## src/rtl/profile_snapshot.sv

```systemverilog
// -----------------------------------------------------------------------------
// profile_snapshot
//
// Downstream companion to the profiling counter. On every rising edge of
// `stop` it samples the free-running `count`, computes the interval since the
// previous sample (modulo 2^WIDTH, so counter wrap is harmless) and queues it
// in a small circular FIFO. A consumer drains the FIFO through a valid/ready
// port. Captures that arrive while the FIFO is full (and not simultaneously
// being popped) are dropped, which sets a sticky `overflow` flag and bumps a
// saturating drop counter.
//
// Ports
//   clk        : sole clock, all state updates on its rising edge
//   reset_n    : synchronous active-low reset, clears every register
//   count      : counter value from the profiling counter (WIDTH bits)
//   stop       : stop signal shared with the counter; may be held high
//   clear      : flush FIFO, clear error state, rebase to current `count`
//   out_valid  : FIFO non-empty
//   out_ready  : consumer accepts head entry
//   out_delta  : head entry (interval length); last popped value when empty
//   level      : current occupancy, 0..DEPTH
//   overflow   : sticky, a capture was dropped
//   drop_cnt   : number of dropped captures, saturating at all-ones
// -----------------------------------------------------------------------------
module profile_snapshot #(
  parameter int WIDTH = 32,
  parameter int DEPTH = 4,
  parameter int DROPW = 8
) (
  input  logic                     clk,
  input  logic                     reset_n,
  input  logic [WIDTH-1:0]         count,
  input  logic                     stop,
  input  logic                     clear,
  output logic                     out_valid,
  input  logic                     out_ready,
  output logic [WIDTH-1:0]         out_delta,
  output logic [$clog2(DEPTH):0]   level,
  output logic                     overflow,
  output logic [DROPW-1:0]         drop_cnt
);

  localparam int AW = $clog2(DEPTH);
  localparam logic [AW:0]   PTR_ONE = (AW+1)'(1);
  localparam logic [AW-1:0] IDX_ONE = AW'(1);

  // Saturating increment for the drop counter.
  function automatic logic [DROPW-1:0] sat_inc(input logic [DROPW-1:0] v);
    return (&v) ? v : v + DROPW'(1);
  endfunction

  // Interval between two counter samples; unsigned subtraction wraps
  // naturally, which gives the right answer across counter roll-over.
  function automatic logic [WIDTH-1:0] interval(input logic [WIDTH-1:0] now,
                                                input logic [WIDTH-1:0] last);
    return now - last;
  endfunction

  logic              stop_d;
  logic [WIDTH-1:0]  last_count;
  logic [WIDTH-1:0]  mem [DEPTH];
  logic [AW:0]       wr_ptr;
  logic [AW:0]       rd_ptr;

  logic [AW-1:0]     wr_idx;
  logic [AW-1:0]     rd_idx;
  logic              empty;
  logic              full;
  logic              cap;
  logic              pop;
  logic              push;
  logic              drop;
  logic [WIDTH-1:0]  delta;

  assign wr_idx = wr_ptr[AW-1:0];
  assign rd_idx = rd_ptr[AW-1:0];

  // Pointers carry an extra wrap bit so full and empty are distinguishable
  // without a separate occupancy register.
  assign empty = (wr_ptr == rd_ptr);
  assign full  = (wr_ptr[AW] != rd_ptr[AW]) && (wr_idx == rd_idx);

  // A held stop produces exactly one capture: only the rising edge counts.
  assign cap   = stop & ~stop_d;
  assign delta = interval(count, last_count);

  // Clear wins over everything; a capture in the clear cycle is neither
  // queued nor counted as dropped. A pop frees a slot in the same cycle, so
  // a capture while full is still accepted when the head is being consumed.
  assign pop   = ~empty & out_ready & ~clear;
  assign push  = cap & (~full | pop) & ~clear;
  assign drop  = cap & full & ~pop & ~clear;

  assign out_valid = ~empty;
  assign level     = wr_ptr - rd_ptr;

  // When empty, the read pointer already sits one past the last popped slot;
  // stepping back one keeps the last consumed interval visible.
  assign out_delta = empty ? mem[rd_idx - IDX_ONE] : mem[rd_idx];

  always_ff @(posedge clk) begin
    if (!reset_n) begin
      stop_d     <= 1'b0;
      last_count <= '0;
      wr_ptr     <= '0;
      rd_ptr     <= '0;
      overflow   <= 1'b0;
      drop_cnt   <= '0;
      for (int i = 0; i < DEPTH; i++) begin
        mem[i] <= '0;
      end
    end else begin
      stop_d <= stop;
      if (clear) begin
        wr_ptr     <= '0;
        rd_ptr     <= '0;
        overflow   <= 1'b0;
        drop_cnt   <= '0;
        last_count <= count;
      end else begin
        // The baseline moves on every capture, dropped or not, so the next
        // interval is still measured from the most recent stop.
        if (cap) begin
          last_count <= count;
        end
        if (push) begin
          mem[wr_idx] <= delta;
          wr_ptr      <= wr_ptr + PTR_ONE;
        end
        if (pop) begin
          rd_ptr <= rd_ptr + PTR_ONE;
        end
        if (drop) begin
          overflow <= 1'b1;
          drop_cnt <= sat_inc(drop_cnt);
        end
      end
    end
  end

endmodule

```

## config.mk

```make
export PLATFORM = asap7
export DESIGN_NAME = profile_snapshot
export DESIGN_NICKNAME = d
export VERILOG_FILES = /design/src/rtl/profile_snapshot.sv
export SDC_FILE = /design/constraint.sdc
export NUM_CORES = 1
export LEC_CHECK = 0
export BUFFER_PORTS_ARGS = -buffer_cell BUFx4_ASAP7_75t_R
export CORE_MARGIN = 1
export CORE_UTILIZATION = 53
export CORNER = WC
export DETAILED_ROUTE_END_ITERATION = 8
export PLACE_DENSITY = 0.73
export SLEW_MARGIN = 5
export SYNTH_ARGS = -nofsm -noshare
export SYNTH_HDL_FRONTEND = slang
export SYNTH_SLANG_ARGS = --single-unit
```

## constraint.sdc

```tcl
# times in ps, capacitances in fF
create_clock -name clk -period 990 [get_ports clk]
set_input_delay 297 -clock clk [delete_from_list [all_inputs] [get_ports clk]]
set_output_delay 297 -clock clk [all_outputs]
set_load 1 [all_outputs]
```

Word level (Yosys, flattened, before mapping)
Memories as Yosys holds them, arrays and structs flattened. A register that Yosys moved wholly into a read port is not among the register bits.
Index checks and enable logic that the tools add are counted.
{"block": "word_totals", "regBits": 48, "memories": 1, "out_inout_bits": 45, "ramBits": 128}
{"block": "classes", "muxes": 13, "addsub": 6, "n_reduce_logical": 6, "bitwise_logic": 16, "n_eq_ne": 3}
{"name": "mem", "depth": 4, "word_bits": 32, "read_ports": 2, "rd_ports_with_merged_regs": 1, "write_ports": 4, "line_no": "61", "rtl": "logic [WIDTH-1:0] mem [DEPTH];"}
{"cell": "2-to-1 mux 32 bit", "n": 4}
{"cell": "OR reduction 32 bit", "n": 1}
{"cell": "subtractor 32 bit", "n": 1}
{"cell": "adder 8 x 1 -> 8 bit, second input constant", "n": 1}
{"cell": "bitwise AND 1 bit", "n": 8}
{"cell": "AND reduction 8 bit", "n": 1}
{"cell": "inverter 1 bit", "n": 7}
{"cell": "adder 3 x 1 -> 3 bit, second input constant", "n": 2}
{"cell": "2-to-1 mux 1 bit", "n": 6}
{"cell": "2-to-1 mux 2 bit", "n": 3}
{"cell": "== test 3 bit", "n": 1}
{"cell": "subtractor 3 bit", "n": 1}
{"cell": "== test 2 bit", "n": 1}
{"cell": "AND reduction 2 bit", "n": 1}
{"cell": "nonzero test 2 bit", "n": 1}
{"cell": "OR reduction 2 bit", "n": 1}
{"cell": "subtractor 2 x 1 -> 2 bit, second input constant", "n": 1}
{"cell": "logical AND 1 bit", "n": 1}
{"cell": "inequality test 1 bit", "n": 1}
{"cell": "OR 1 bit", "n": 1}

Logic depth before layout (Yosys ltp)
Gate-level depths: netlist (run 1).
{"block": "logic_depth", "ltp_word": 13, "ltp_mapped": 11, "mapped_depth_nobuf": 10}

Worst setup path after synthesis (run 1)
OpenSTA, ideal clock, no wires.
{"block": "synth_timing", "path_kind": "input to register", "from": "input count[0]", "to": "memory mem[3][30]", "path_stages": 11, "setup_time_ps": 27.6, "slack_ps": 224.5, "n_path_buf": 1, "arrival_ps": 737.9, "path_cell_list": "NOR2x1 -> FAx1 -> AO21x1 -> AO221x1 -> AND3x1 -> OA211x2 -> OA21x2 -> AO221x1 -> XOR2x2 -> AO32x1 -> BUFx2"}
{"element": "start: declaration", "line_no": "32", "rtl": "input logic [WIDTH-1:0] count,"}
{"element": "end: declaration", "line_no": "61"}

Worst setup path after layout (run 1)
{"block": "layout_timing", "from": "register rd_ptr[1]", "to": "output out_delta[17]"}
{"block": "layout_between", "elab_chain_len": 3, "elab_cells_between_ends": 4}
{"element": "start: declaration", "line_no": "63", "rtl": "logic [AW:0] rd_ptr;"}
{"element": "start signal: assignment", "line_no": "131", "rtl": "rd_ptr <= rd_ptr + PTR_ONE;"}
{"element": "subtractor 2 x 1 -> 2 bit", "line_no": "99", "rtl": "assign out_delta = empty ? mem[rd_idx - IDX_ONE] : mem[rd_idx];"}
{"element": "memory read (4 x 32 bit)"}
{"element": "2-to-1 mux 32 bit (*)", "line_no": "99"}
{"element": "end: declaration", "line_no": "37", "rtl": "output logic [WIDTH-1:0] out_delta,"}
Every way passes the cells marked *; elsewhere a longest branch is shown, timed or not.

==> results of run 1 <==
worst reg2reg max path, stage delays in order (launching register included):
cell      delay [ps]
DFFHQNx3         166
XNOR2x1           61
NAND2x1           35
OA21x2            52
AND2x2            64
AND3x1           144
BUFx2             92
AO21x1            41
path summary, 6_finish.rpt:
| check | from | endpoint | slack, ps | cells after the start |
|---|---|---|---|---|
| max | rd_ptr[1] | out_delta[17] | 47 | 6 |
| min | overflow | overflow | 79 | 1 |
| max reg2reg | rd_ptr[1] | mem[0][8] | 314 | 7 |
| min reg2reg | overflow | overflow | 79 | 1 |
cells in the mapped netlist, drive strengths merged:
cell type | instances | area, sq um
AND2 | 50 | 4.37
AND3 | 93 | 8.15
AND4 | 7 | 0.714
AND5 | 1 | 0.117
AO21 | 174 | 15.2
AO22 | 28 | 3.67
AO221 | 10 | 1.46
AO31 | 2 | 0.467
AO32 | 29 | 3.38
AOI21 | 6 | 0.700
AOI211 | 1 | 0.175
AOI221 | 3 | 0.612
BUF | 159 | 11.7
DFFHQN | 178 | 51.9
FA | 2 | 0.408
INV | 152 | 6.65
MAJ | 7 | 0.919
NAND2 | 148 | 12.9
NOR2 | 44 | 3.85
OA21 | 43 | 4.39
OA211 | 160 | 18.7
OA22 | 1 | 0.146
OA222 | 1 | 0.175
OA31 | 2 | 0.437
OAI21 | 6 | 0.700
OR2 | 13 | 1.14
OR3 | 44 | 3.85
OR4 | 4 | 0.408
OR5 | 1 | 0.117
XNOR2 | 21 | 3.44
XOR2 | 46 | 7.38
power by group through the flow:
stage / clock network [mW] / registers [mW] / logic (mW)
6_report: 0.156 / 0.181 / 0.0888
5_1_grt: 0.162 / 0.181 / 0.0927
4_1_cts: 0.157 / 0.181 / 0.0885
3_5_place_dp: 0 / 0.186 / 0.0884
3_3_place_gp: 0 / 0.186 / 0.0879
2_1_floorplan: 0 / 0.186 / 0.0736
layer usage:
metal / track usage (%) / part of all wire [%]
M2: 26.1 / 38
M3: 22.1 / 49
M4: 2.77 / 12
M5: 1.97 / 1.7
M6: 0 / 0
M7: 0 / 0
cells in the final DEF, fill, tap and decap left out, types with 17 or more instances in the layout:
master and count:
AND2x2 50, AND3x1 92, AO21x1 174, AO22x1 28, AO32x1 29, BUFx10 17
BUFx4 82, DFFHQNx1 176, INVx1 150, NAND2x1 148, NOR2x1 44, OA211x2 160
OA21x2 43, OR3x1 44, XOR2x2 46
sequential cells by signal, summed over array words and instances, names as in the netlist, named ones only:
name        count
overflow        1
stop_d          1
last_count     32
mem           128
drop_cnt        8
wr_ptr          3
rd_ptr          3
cell type report:
cell class / instances / area, sq um / area share (%)
multi-input combinational: 947 / 98.0 / 55.5
sequential: 178 / 52.0 / 29.4
timing repair buffer: 102 / 10.0 / 5.68
inverter: 152 / 6.68 / 3.78
clock buffer: 22 / 5.00 / 2.83
tap: 130 / 3.79 / 2.15
clock inverter: 10 / 0.991 / 0.562
stage by stage:
step / total power, mW / area [sq um] / setup slack (ps) / cells
floorplan: 0.259 / 168 / 225 / 1436
global placement: 0.274 / 170 / 186 / 1509
detailed placement: 0.275 / 170 / 179 / 1509
CTS: 0.426 / 176 / 51.2 / 1541
global route: 0.436 / 176 / 27.1 / 1541
finish: 0.426 / 176 / 47.3 / 1541
cell families after synthesis:
| family | synth area share (%) |
|---|---|
| flops | 30.9 |
| xor+xnor | 6.43 |
| buf+inv | 10.9 |
| simple gates | 21.2 |
| fa+ha+maj | 0.789 |
| compound gates | 29.8 |
==> flow_metrics.py, run 1 <==
metrics = {
    "placement": {
        "routabilityCongestion": 0.554,
        "io_buffer_count": 81,
        "dp_hpwl_um": 2360,
    },
    "logic_synthesis": {
        "synth_seq_cells": 178,
        "ys_warn_count": 1,
        "netlist_instances": 1436,
        "yosysSeqAreaShare_pct": 30.9,
        "ys_types": 35,
        "synth_area_sq_um": 168,
        "syn_avg_cell_area_sq_um": 0.117,
        "synth_nets": 1475,
    },
    "final_layout": {
        "fin_util_pct": 56.6,
        "syn2layout_area_growth_pct": 4.89,
        "drive_gt1_share_pct": 34.0,
        "nets": 1437,
        "fill_cells": 1647,
        "antenna_cells": 0,
    },
    "power": {
        "p_sw_mw": 0.115,
        "power_density_nw_per_um2": 2410,
        "power_frac_seq_pct": 42.4,
        "p_int_mw": 0.309,
        "leakage_nw": 2440,
        "sw_frac_of_total_pct": 26.9,
        "comb_power_share_pct": 20.9,
        "clockPowerShare_pct": 36.7,
        "irDropWorstVdd_uv": 971,
    },
    "hold_path": {
        "hp-class": "reg2reg",
    },
    "clocking": {
        "cts_setup_buffers": 0,
        "path_clk_slew_ps": 25,
        "cts-root-buf": "BUFx4",
        "hold_buffers": 0,
        "ctsLongestPathBuffers": 2,
        "cts_tree": "done",
        "clock-sinks": 178,
        "numCtsBuffers": 17,
        "insertion_delay_ps": 130,
        "cts.htree.levels": 4,
        "cts_resized": 0,
    },
    "detailed_routing": {
        "wl_um": 3530,
        "drt-initial-drc-count": 377,
        "drc_errors": 0,
        "drt-vias-per-instance": 8.15,
        "drtPass1Iterations": 4,
        "dr_wl_m3_um": 1720,
        "wirelength_m2_um": 1340,
        "vias": 12600,
        "routedWlPerCell_um": 2.29,
        "routed-wl-m4_um": 412,
        "detail-route-antenna-nets": 0,
    },
    "worst_setup_path": {
        "crit_fanout": 76,
        "path_class": "reg2out",
        "arrival_ps": 646,
        "slowest_stage": "DFFHQNx3",
        "cp.required_ps": 693,
        "crit_chain": "BUFx5 -> NAND2x1 -> OA211x2 -> OR3x1 -> OA21x2 -> BUFx4",
        "critPathTopFamily": "buffers and inverters",
        "crit_buf_inv": 2,
        "startpoint_type": "register",
        "slowest_delay_ps": 152,
        "critPathCaptureType": "output port",
    },
    "timing": {
        "holdWs_ps": 79.4,
        "tns_ps": 0,
        "finalHoldViolations": 0,
        "fin_crit_ps": 943,
        "fmax_mhz": 1060,
        "finalSetupViolations": 0,
        "final.period_utilization_pct": 95.2,
        "clock_skew_ps": 9.60,
        "worst_pin_slew_ps": 290,
        "maxSlewHeadroom_pct": 9.52,
        "slew_violations": 0,
        "rsz0062_at_grt": "no",
    },
    "global_route": {
        "grt_use_total_pct": 10.9,
        "grt_pass1_wl_um": 5490,
        "grt_max_degree": 77,
        "grt_pass1_vias": 11000,
        "grt_overflow": 0,
    },
    "floorplanning": {
        "core_sq_um": 312,
        "die_w_um": 19.8,
        "start_util_pct": 54.0,
        "die_h_um": 19.8,
        "row_count": 65,
        "die_area_sq_um": 393,
        "ios": 82,
    },
    "run_status": {
        "status": "finished, final reports clean",
    },
    "run": {
        "maxCapViolCount": 0,
    },
}
No activity file was read; power rests on OpenSTA's default activity.
==> run 2: changes to the inputs <==
- ABC_AREA: unset -> 1
==> run 2 against run 1 <==
  * Highest routed layer unchanged
  * Register-to-register slack better by 15 ps
  * Global-route usage up 0.12 points
  * Critical endpoint is now out_delta[24]
  * Wire length up 11%
==> flow_metrics.py, run 2 <==
metrics = {
    "run_status": {
        "status": "finished, final reports clean",
    },
    "floorplanning": {
        "row_count": 69,
        "start_util_pct": 53.8,
        "die_w_um": 20.9,
        "die_area_sq_um": 435,
        "die_h_um": 20.9,
        "core_sq_um": 350,
        "ios": 82,
    },
    "power": {
        "power_density_nw_per_um2": 2240,
        "leakage_nw": 2510,
        "finalPower_mw": 0.448,
        "irDropWorstVdd_uv": 1340,
    },
    "clocking": {
        "ctsLongestPathBuffers": 2,
        "cts_tree": "done",
        "numCtsBuffers": 17,
        "cts.htree.levels": 4,
        "cts_setup_buffers": 0,
        "clock-sinks": 178,
        "path_clk_slew_ps": 26,
        "insertion_delay_ps": 129,
        "cts_resized": 0,
        "cts-root-buf": "BUFx4",
        "hold_buffers": 0,
    },
    "worst_setup_path": {
        "slowest_stage": "DFFHQNx1",
        "arrival_ps": 633,
        "crit_chain": "BUFx2 -> NOR2x1 -> BUFx3 -> AO221x1 -> AO21x1 -> BUFx4",
        "startpoint_type": "register",
        "slowest_delay_ps": 117,
        "critPathCaptureType": "output port",
        "crit_fanout": 20,
        "path_class": "reg2out",
        "cp.required_ps": 693,
    },
    "final_layout": {
        "antenna_cells": 0,
        "fin_area_sq_um": 200,
        "drive_gt1_share_pct": 20.3,
        "fin_util_pct": 57.1,
        "syn2layout_area_growth_pct": 6.09,
        "largest_reg_flops": 128,
        "top_register": "mem",
        "instances_no_fill": 1741,
        "final_cell_mix": "NAND2x1, DFFHQNx1, INVx1",
        "nets": 1630,
        "top_regs": "mem: 128 flops, last_count: 32 flops, drop_cnt: 8 flops",
        "layout_commonest_cell": "NAND2x1",
    },
    "timing": {
        "rsz0062_at_grt": "no",
        "slew_violations": 0,
        "fin_crit_ps": 930,
        "finalSetupViolations": 0,
        "final.period_utilization_pct": 93.9,
        "fmax_mhz": 1080,
        "worst_pin_slew_ps": 296,
        "tns_ps": 0,
        "finalHoldViolations": 0,
        "maxSlewHeadroom_pct": 7.39,
        "clock_skew_ps": 9.95,
    },
    "detailed_routing": {
        "detail-route-antenna-nets": 0,
        "routed-wl-m4_um": 321,
        "wl_um": 3940,
        "vias": 13500,
        "drtPass1Iterations": 6,
        "dr_wl_m3_um": 2000,
        "drt-initial-drc-count": 198,
        "top_layer_used": "M5",
        "routedWlPerCell_um": 2.26,
        "drc_errors": 0,
        "drt-vias-per-instance": 7.74,
        "wirelength_m2_um": 1540,
    },
    "logic_synthesis": {
        "netlist.top_cell.by_area": "DFFHQNx1",
        "ys_warn_count": 1,
        "synth_commonest_cells": "NAND2x1, DFFHQNx1, INVx1",
        "synth.area.top_cells": "DFFHQNx1, NAND2x1, OAI21x1",
        "synth_area_sq_um": 188,
        "synth_nets": 1625,
        "yosysTopAreaCellShare_pct": 27.5,
        "netlist_instances": 1586,
        "synth.most_common_cell": "NAND2x1",
        "synth_flop_cell": "DFFHQNx1",
        "synth_seq_cells": 178,
        "ys_types": 34,
        "syn_avg_cell_area_sq_um": 0.119,
        "async_reset_ff_share_pct": 0,
        "yosysSeqAreaShare_pct": 27.5,
    },
    "placement": {
        "placed_cell_area_sq_um": 194,
        "dp_hpwl_um": 2920,
        "routabilityCongestion": 0.615,
        "place_inst": 1710,
        "io_buffer_count": 81,
    },
    "global_route": {
        "grt_pass1_wl_um": 6200,
        "grt_overflow": 0,
        "grt_max_degree": 65,
        "grt_pass1_vias": 12200,
        "grt_use_total_pct": 11.0,
    },
    "hold_path": {
        "hp-class": "reg2reg",
    },
    "run": {
        "maxCapViolCount": 0,
    },
}
==> run 2: cell count changes in the layout (fill, tap and decap cells not counted), moves of 15 or more <==
| cell | delta |
|---|---|
| NAND2x1 | +77 |
| INVx1 | +19 |
| AOI21x1 | +93 |
| OA21x2 | -26 |
| OAI22x1 | +66 |
| OAI21x1 | +137 |
| NOR2x1 | +98 |
| AO221x1 | +17 |
| AO21x1 | -40 |
| OR3x1 | -15 |
| AND3x1 | -78 |
| OA211x2 | -123 |
| AO32x1 | -17 |
==> run 2: report_power, final <==
group | internal [mW] | switching, mW | total [mW]
Clock | 0.0914 | 0.0639 | 0.155
Sequential | 0.174 | 0.00677 | 0.182
Combinational | 0.0451 | 0.0641 | 0.111
Total | 0.311 | 0.135 | 0.448
==> run 2: kinds of logic after synthesis <==
logic type / count (synthesis) / synth area share [%]
AOI/OAI and AO/OA: 559 / 34.1
and+or+nand+nor: 474 / 22.7
xor gates and xnor gates: 76 / 6.47
adders and majority gates: 3 / 0.286
DFF: 178 / 27.5
buffers and inverters: 296 / 8.90
==> run 2: through the flow <==
stage	setup slack (ps)	hold WS [ps]
after floorplan	198	76.8
after global placement	175	80.3
after detailed placement	165	81.8
after CTS	64.0	81.9
after global routing	42.2	85.6
final	60.2	80.8
==> run 2: area by class of cell <==
cell class,count,area [sq um]
Fill cell,1948,150
Multi-Input combinational cell,1112,120
Sequential cell,178,51.9
Timing Repair Buffer,103,10.2
Inverter,179,8.06
Clock buffer,24,5.28
Tap cell,138,4.02
Clock inverter,7,0.656
==> run 2: layer usage <==
metal | GRT usage (%) | vias up
M1 | - | 5302
M6 | 0 | 0
M4 | 2.18 | 95
M2 | 25.7 | 7399
M7 | 0 | -
M3 | 23.5 | 678
M5 | 1.87 | 0
==> run 2: critical path, delay by kind of cell (launching register included) <==
family          cells  cell delay, ps
buf+inv             3             206
compound gates      2              92
flops               1             117
simple gates        1              84
==> run 2: final timing paths <==
kind | from | cells after the start | to | slack [ps]
worst max-delay path | rd_ptr[1] | 6 | out_delta[24] | 60
worst min-delay path | overflow | 1 | overflow | 81
worst max register to register | rd_ptr[0] | 10 | mem[2][15] | 329
worst min register to register | overflow | 1 | overflow | 81
==> run 3: changes to the inputs <==
- CORE_UTILIZATION: 53 -> 30
- PLACE_DENSITY: 0.73 -> unset
==> run 3 against run 2 <==
  * Critical path depth grew 1
  * Die area grew 68%
  * Power grew 12%
  * Sequential share of layout area shrank 0.52 points
  * Via count grew 2.2%
  * Critical endpoint is now out_delta[13]
==> flow_metrics.py, run 3 (synthesized netlist as in run 2, its figures left out) <==
metrics = {
    "run_status": {
        "status": "finished, final reports clean",
    },
    "worst_setup_path": {
        "r2r-start": "rd_ptr[1]",
        "r2r_end": "mem[0][7]",
        "crit_fanout": 50,
        "slowest_stage": "DFFHQNx1",
        "slowest_delay_ps": 135,
        "arrival_ps": 658,
        "critPathTopFamily": "compound AO/OA/AOI/OAI gates",
        "reg2reg_slack_ps": 336,
        "reg2reg_depth": 10,
        "crit_buf_inv": 2,
        "startpoint_type": "register",
        "path_class": "reg2out",
        "crit_chain": "NAND2x1 -> BUFx6f -> OAI21x1 -> OA211x2 -> NOR2x1 -> AO21x1 -> BUFx4",
        "cp.required_ps": 693,
        "critPathCaptureType": "output port",
    },
    "final_layout": {
        "top_register": "mem",
        "multi_input_area_sq_um": 120,
        "nets": 1635,
        "top_regs": "mem: 128 flops, last_count: 32 flops, drop_cnt: 8 flops",
        "drive_gt1_share_pct": 20.5,
        "seqCellArea_sq_um": 51.9,
        "fin_area_sq_um": 204,
        "antenna_cells": 0,
        "largest_reg_flops": 128,
        "syn2layout_area_growth_pct": 8.24,
        "fill_cells": 2843,
        "final_cell_mix": "NAND2x1, DFFHQNx1, INVx1",
        "layout_commonest_cell": "NAND2x1",
    },
    "floorplanning": {
        "die_w_um": 27.1,
        "die_area_sq_um": 732,
        "start_util_pct": 30.3,
        "die_h_um": 27.1,
        "row_count": 92,
        "core_sq_um": 621,
        "ios": 82,
    },
    "hold_path": {
        "hold-path-endpoint": "overflow",
        "min_path_cells": 1,
        "hp-class": "reg2reg",
        "hold_start": "overflow",
    },
    "timing": {
        "finalHoldViolations": 0,
        "maxSlewHeadroom_pct": 20.5,
        "finalSetupViolations": 0,
        "rsz0062_at_grt": "no",
        "fin_crit_ps": 955,
        "tns_ps": 0,
        "final.period_utilization_pct": 96.5,
        "slew_violations": 0,
        "clock_skew_ps": 9.94,
        "fmax_mhz": 1050,
        "worst_pin_slew_ps": 254,
        "holdWs_ps": 80.9,
    },
    "run": {
        "maxCapViolCount": 0,
    },
    "global_route": {
        "grt_pass1_vias": 12600,
        "grt_pass1_wl_um": 6970,
        "grt_use_total_pct": 7.61,
        "grt_max_degree": 58,
        "grt_overflow": 0,
    },
    "detailed_routing": {
        "drt-initial-drc-count": 298,
        "routed-wl-m4_um": 375,
        "wl_um": 4610,
        "detail-route-antenna-nets": 0,
        "vias": 13800,
        "drtPass1Iterations": 4,
        "drt-vias-per-instance": 7.69,
        "dr_wl_m3_um": 2240,
        "drc_errors": 0,
        "top_layer_used": "M5",
        "routedWlPerCell_um": 2.57,
        "wirelength_m2_um": 1880,
    },
    "placement": {
        "dp_hpwl_um": 3400,
        "io_buffer_count": 81,
        "placed_cell_area_sq_um": 196,
        "routabilityCongestion": 0.583,
    },
    "clocking": {
        "insertion_delay_ps": 118,
        "numCtsBuffers": 17,
        "cts_setup_buffers": 0,
        "ctsLongestPathBuffers": 2,
        "cts_resized": 0,
        "hold_buffers": 0,
        "cts_tree": "done",
        "cts-root-buf": "BUFx8",
        "clock-sinks": 178,
        "cts.htree.levels": 4,
        "path_clk_slew_ps": 21,
    },
    "power": {
        "irDropWorstVdd_uv": 1560,
        "power_density_nw_per_um2": 2470,
        "leakage_nw": 2570,
    },
}
## run 3: how the worst max path moves through the flow
stage	start	to	slack [ps]	cells past startpoint
CTS	rd_ptr[1]	out_delta[23]	42	6
floorplan	rd_ptr[1]	out_delta[10]	198	9
detailed placement	rd_ptr[1]	out_delta[23]	170	6
finish	rd_ptr[1]	out_delta[13]	35	7
global route	rd_ptr[1]	out_delta[23]	21	6
global placement	rd_ptr[1]	out_delta[23]	175	6
## run 3: layout make-up
type / instances / share of cell area [%]
clock inverters: 5 / 0.257
multi-input cells: 1112 / 58.7
well taps: 184 / 2.63
repair buffers: 108 / 5.17
inverters: 179 / 3.96
clock buffers: 26 / 3.81
flip-flops and latches: 178 / 25.5
## run 3: worst reg2reg max path, stage delays in order (launching register included)
cell	delay [ps]
DFFHQNx1	135
XOR2x2	73
NOR2x1	18
AND3x2	52
NOR2x2	34
NAND2x2	57
INVx4	23
BUFx2	97
AND2x2	88
INVx1	34
OAI22x1	27
## run 3: where the power goes
part	leakage (nW)	internal (mW)	total, mW	switching [mW]
Clock	178	0.135	0.208	0.0728
Sequential	464	0.175	0.182	0.00679
Combinational	1930	0.0453	0.113	0.0663
## run 3: per-layer routing
layer,vias up,GRT usage [%]
M6,0,0
M5,0,1.81
M2,7678,17.5
M1,5313,-
M3,701,15.4
M7,-,0
M4,84,2.16
## run 3: through the flow
stage | util [%] | setup WS [ps] | std cells | power (mW)
2_1_floorplan | - | 198 | 1586 | 0.282
3_3_place_gp | 31.5 | 175 | 1761 | 0.300
3_5_place_dp | 31.5 | 170 | 1761 | 0.301
4_1_cts | 32.8 | 42.2 | 1792 | 0.506
5_1_grt | 32.8 | 21.2 | 1792 | 0.517
6_report | 32.8 | 34.6 | 1792 | 0.504
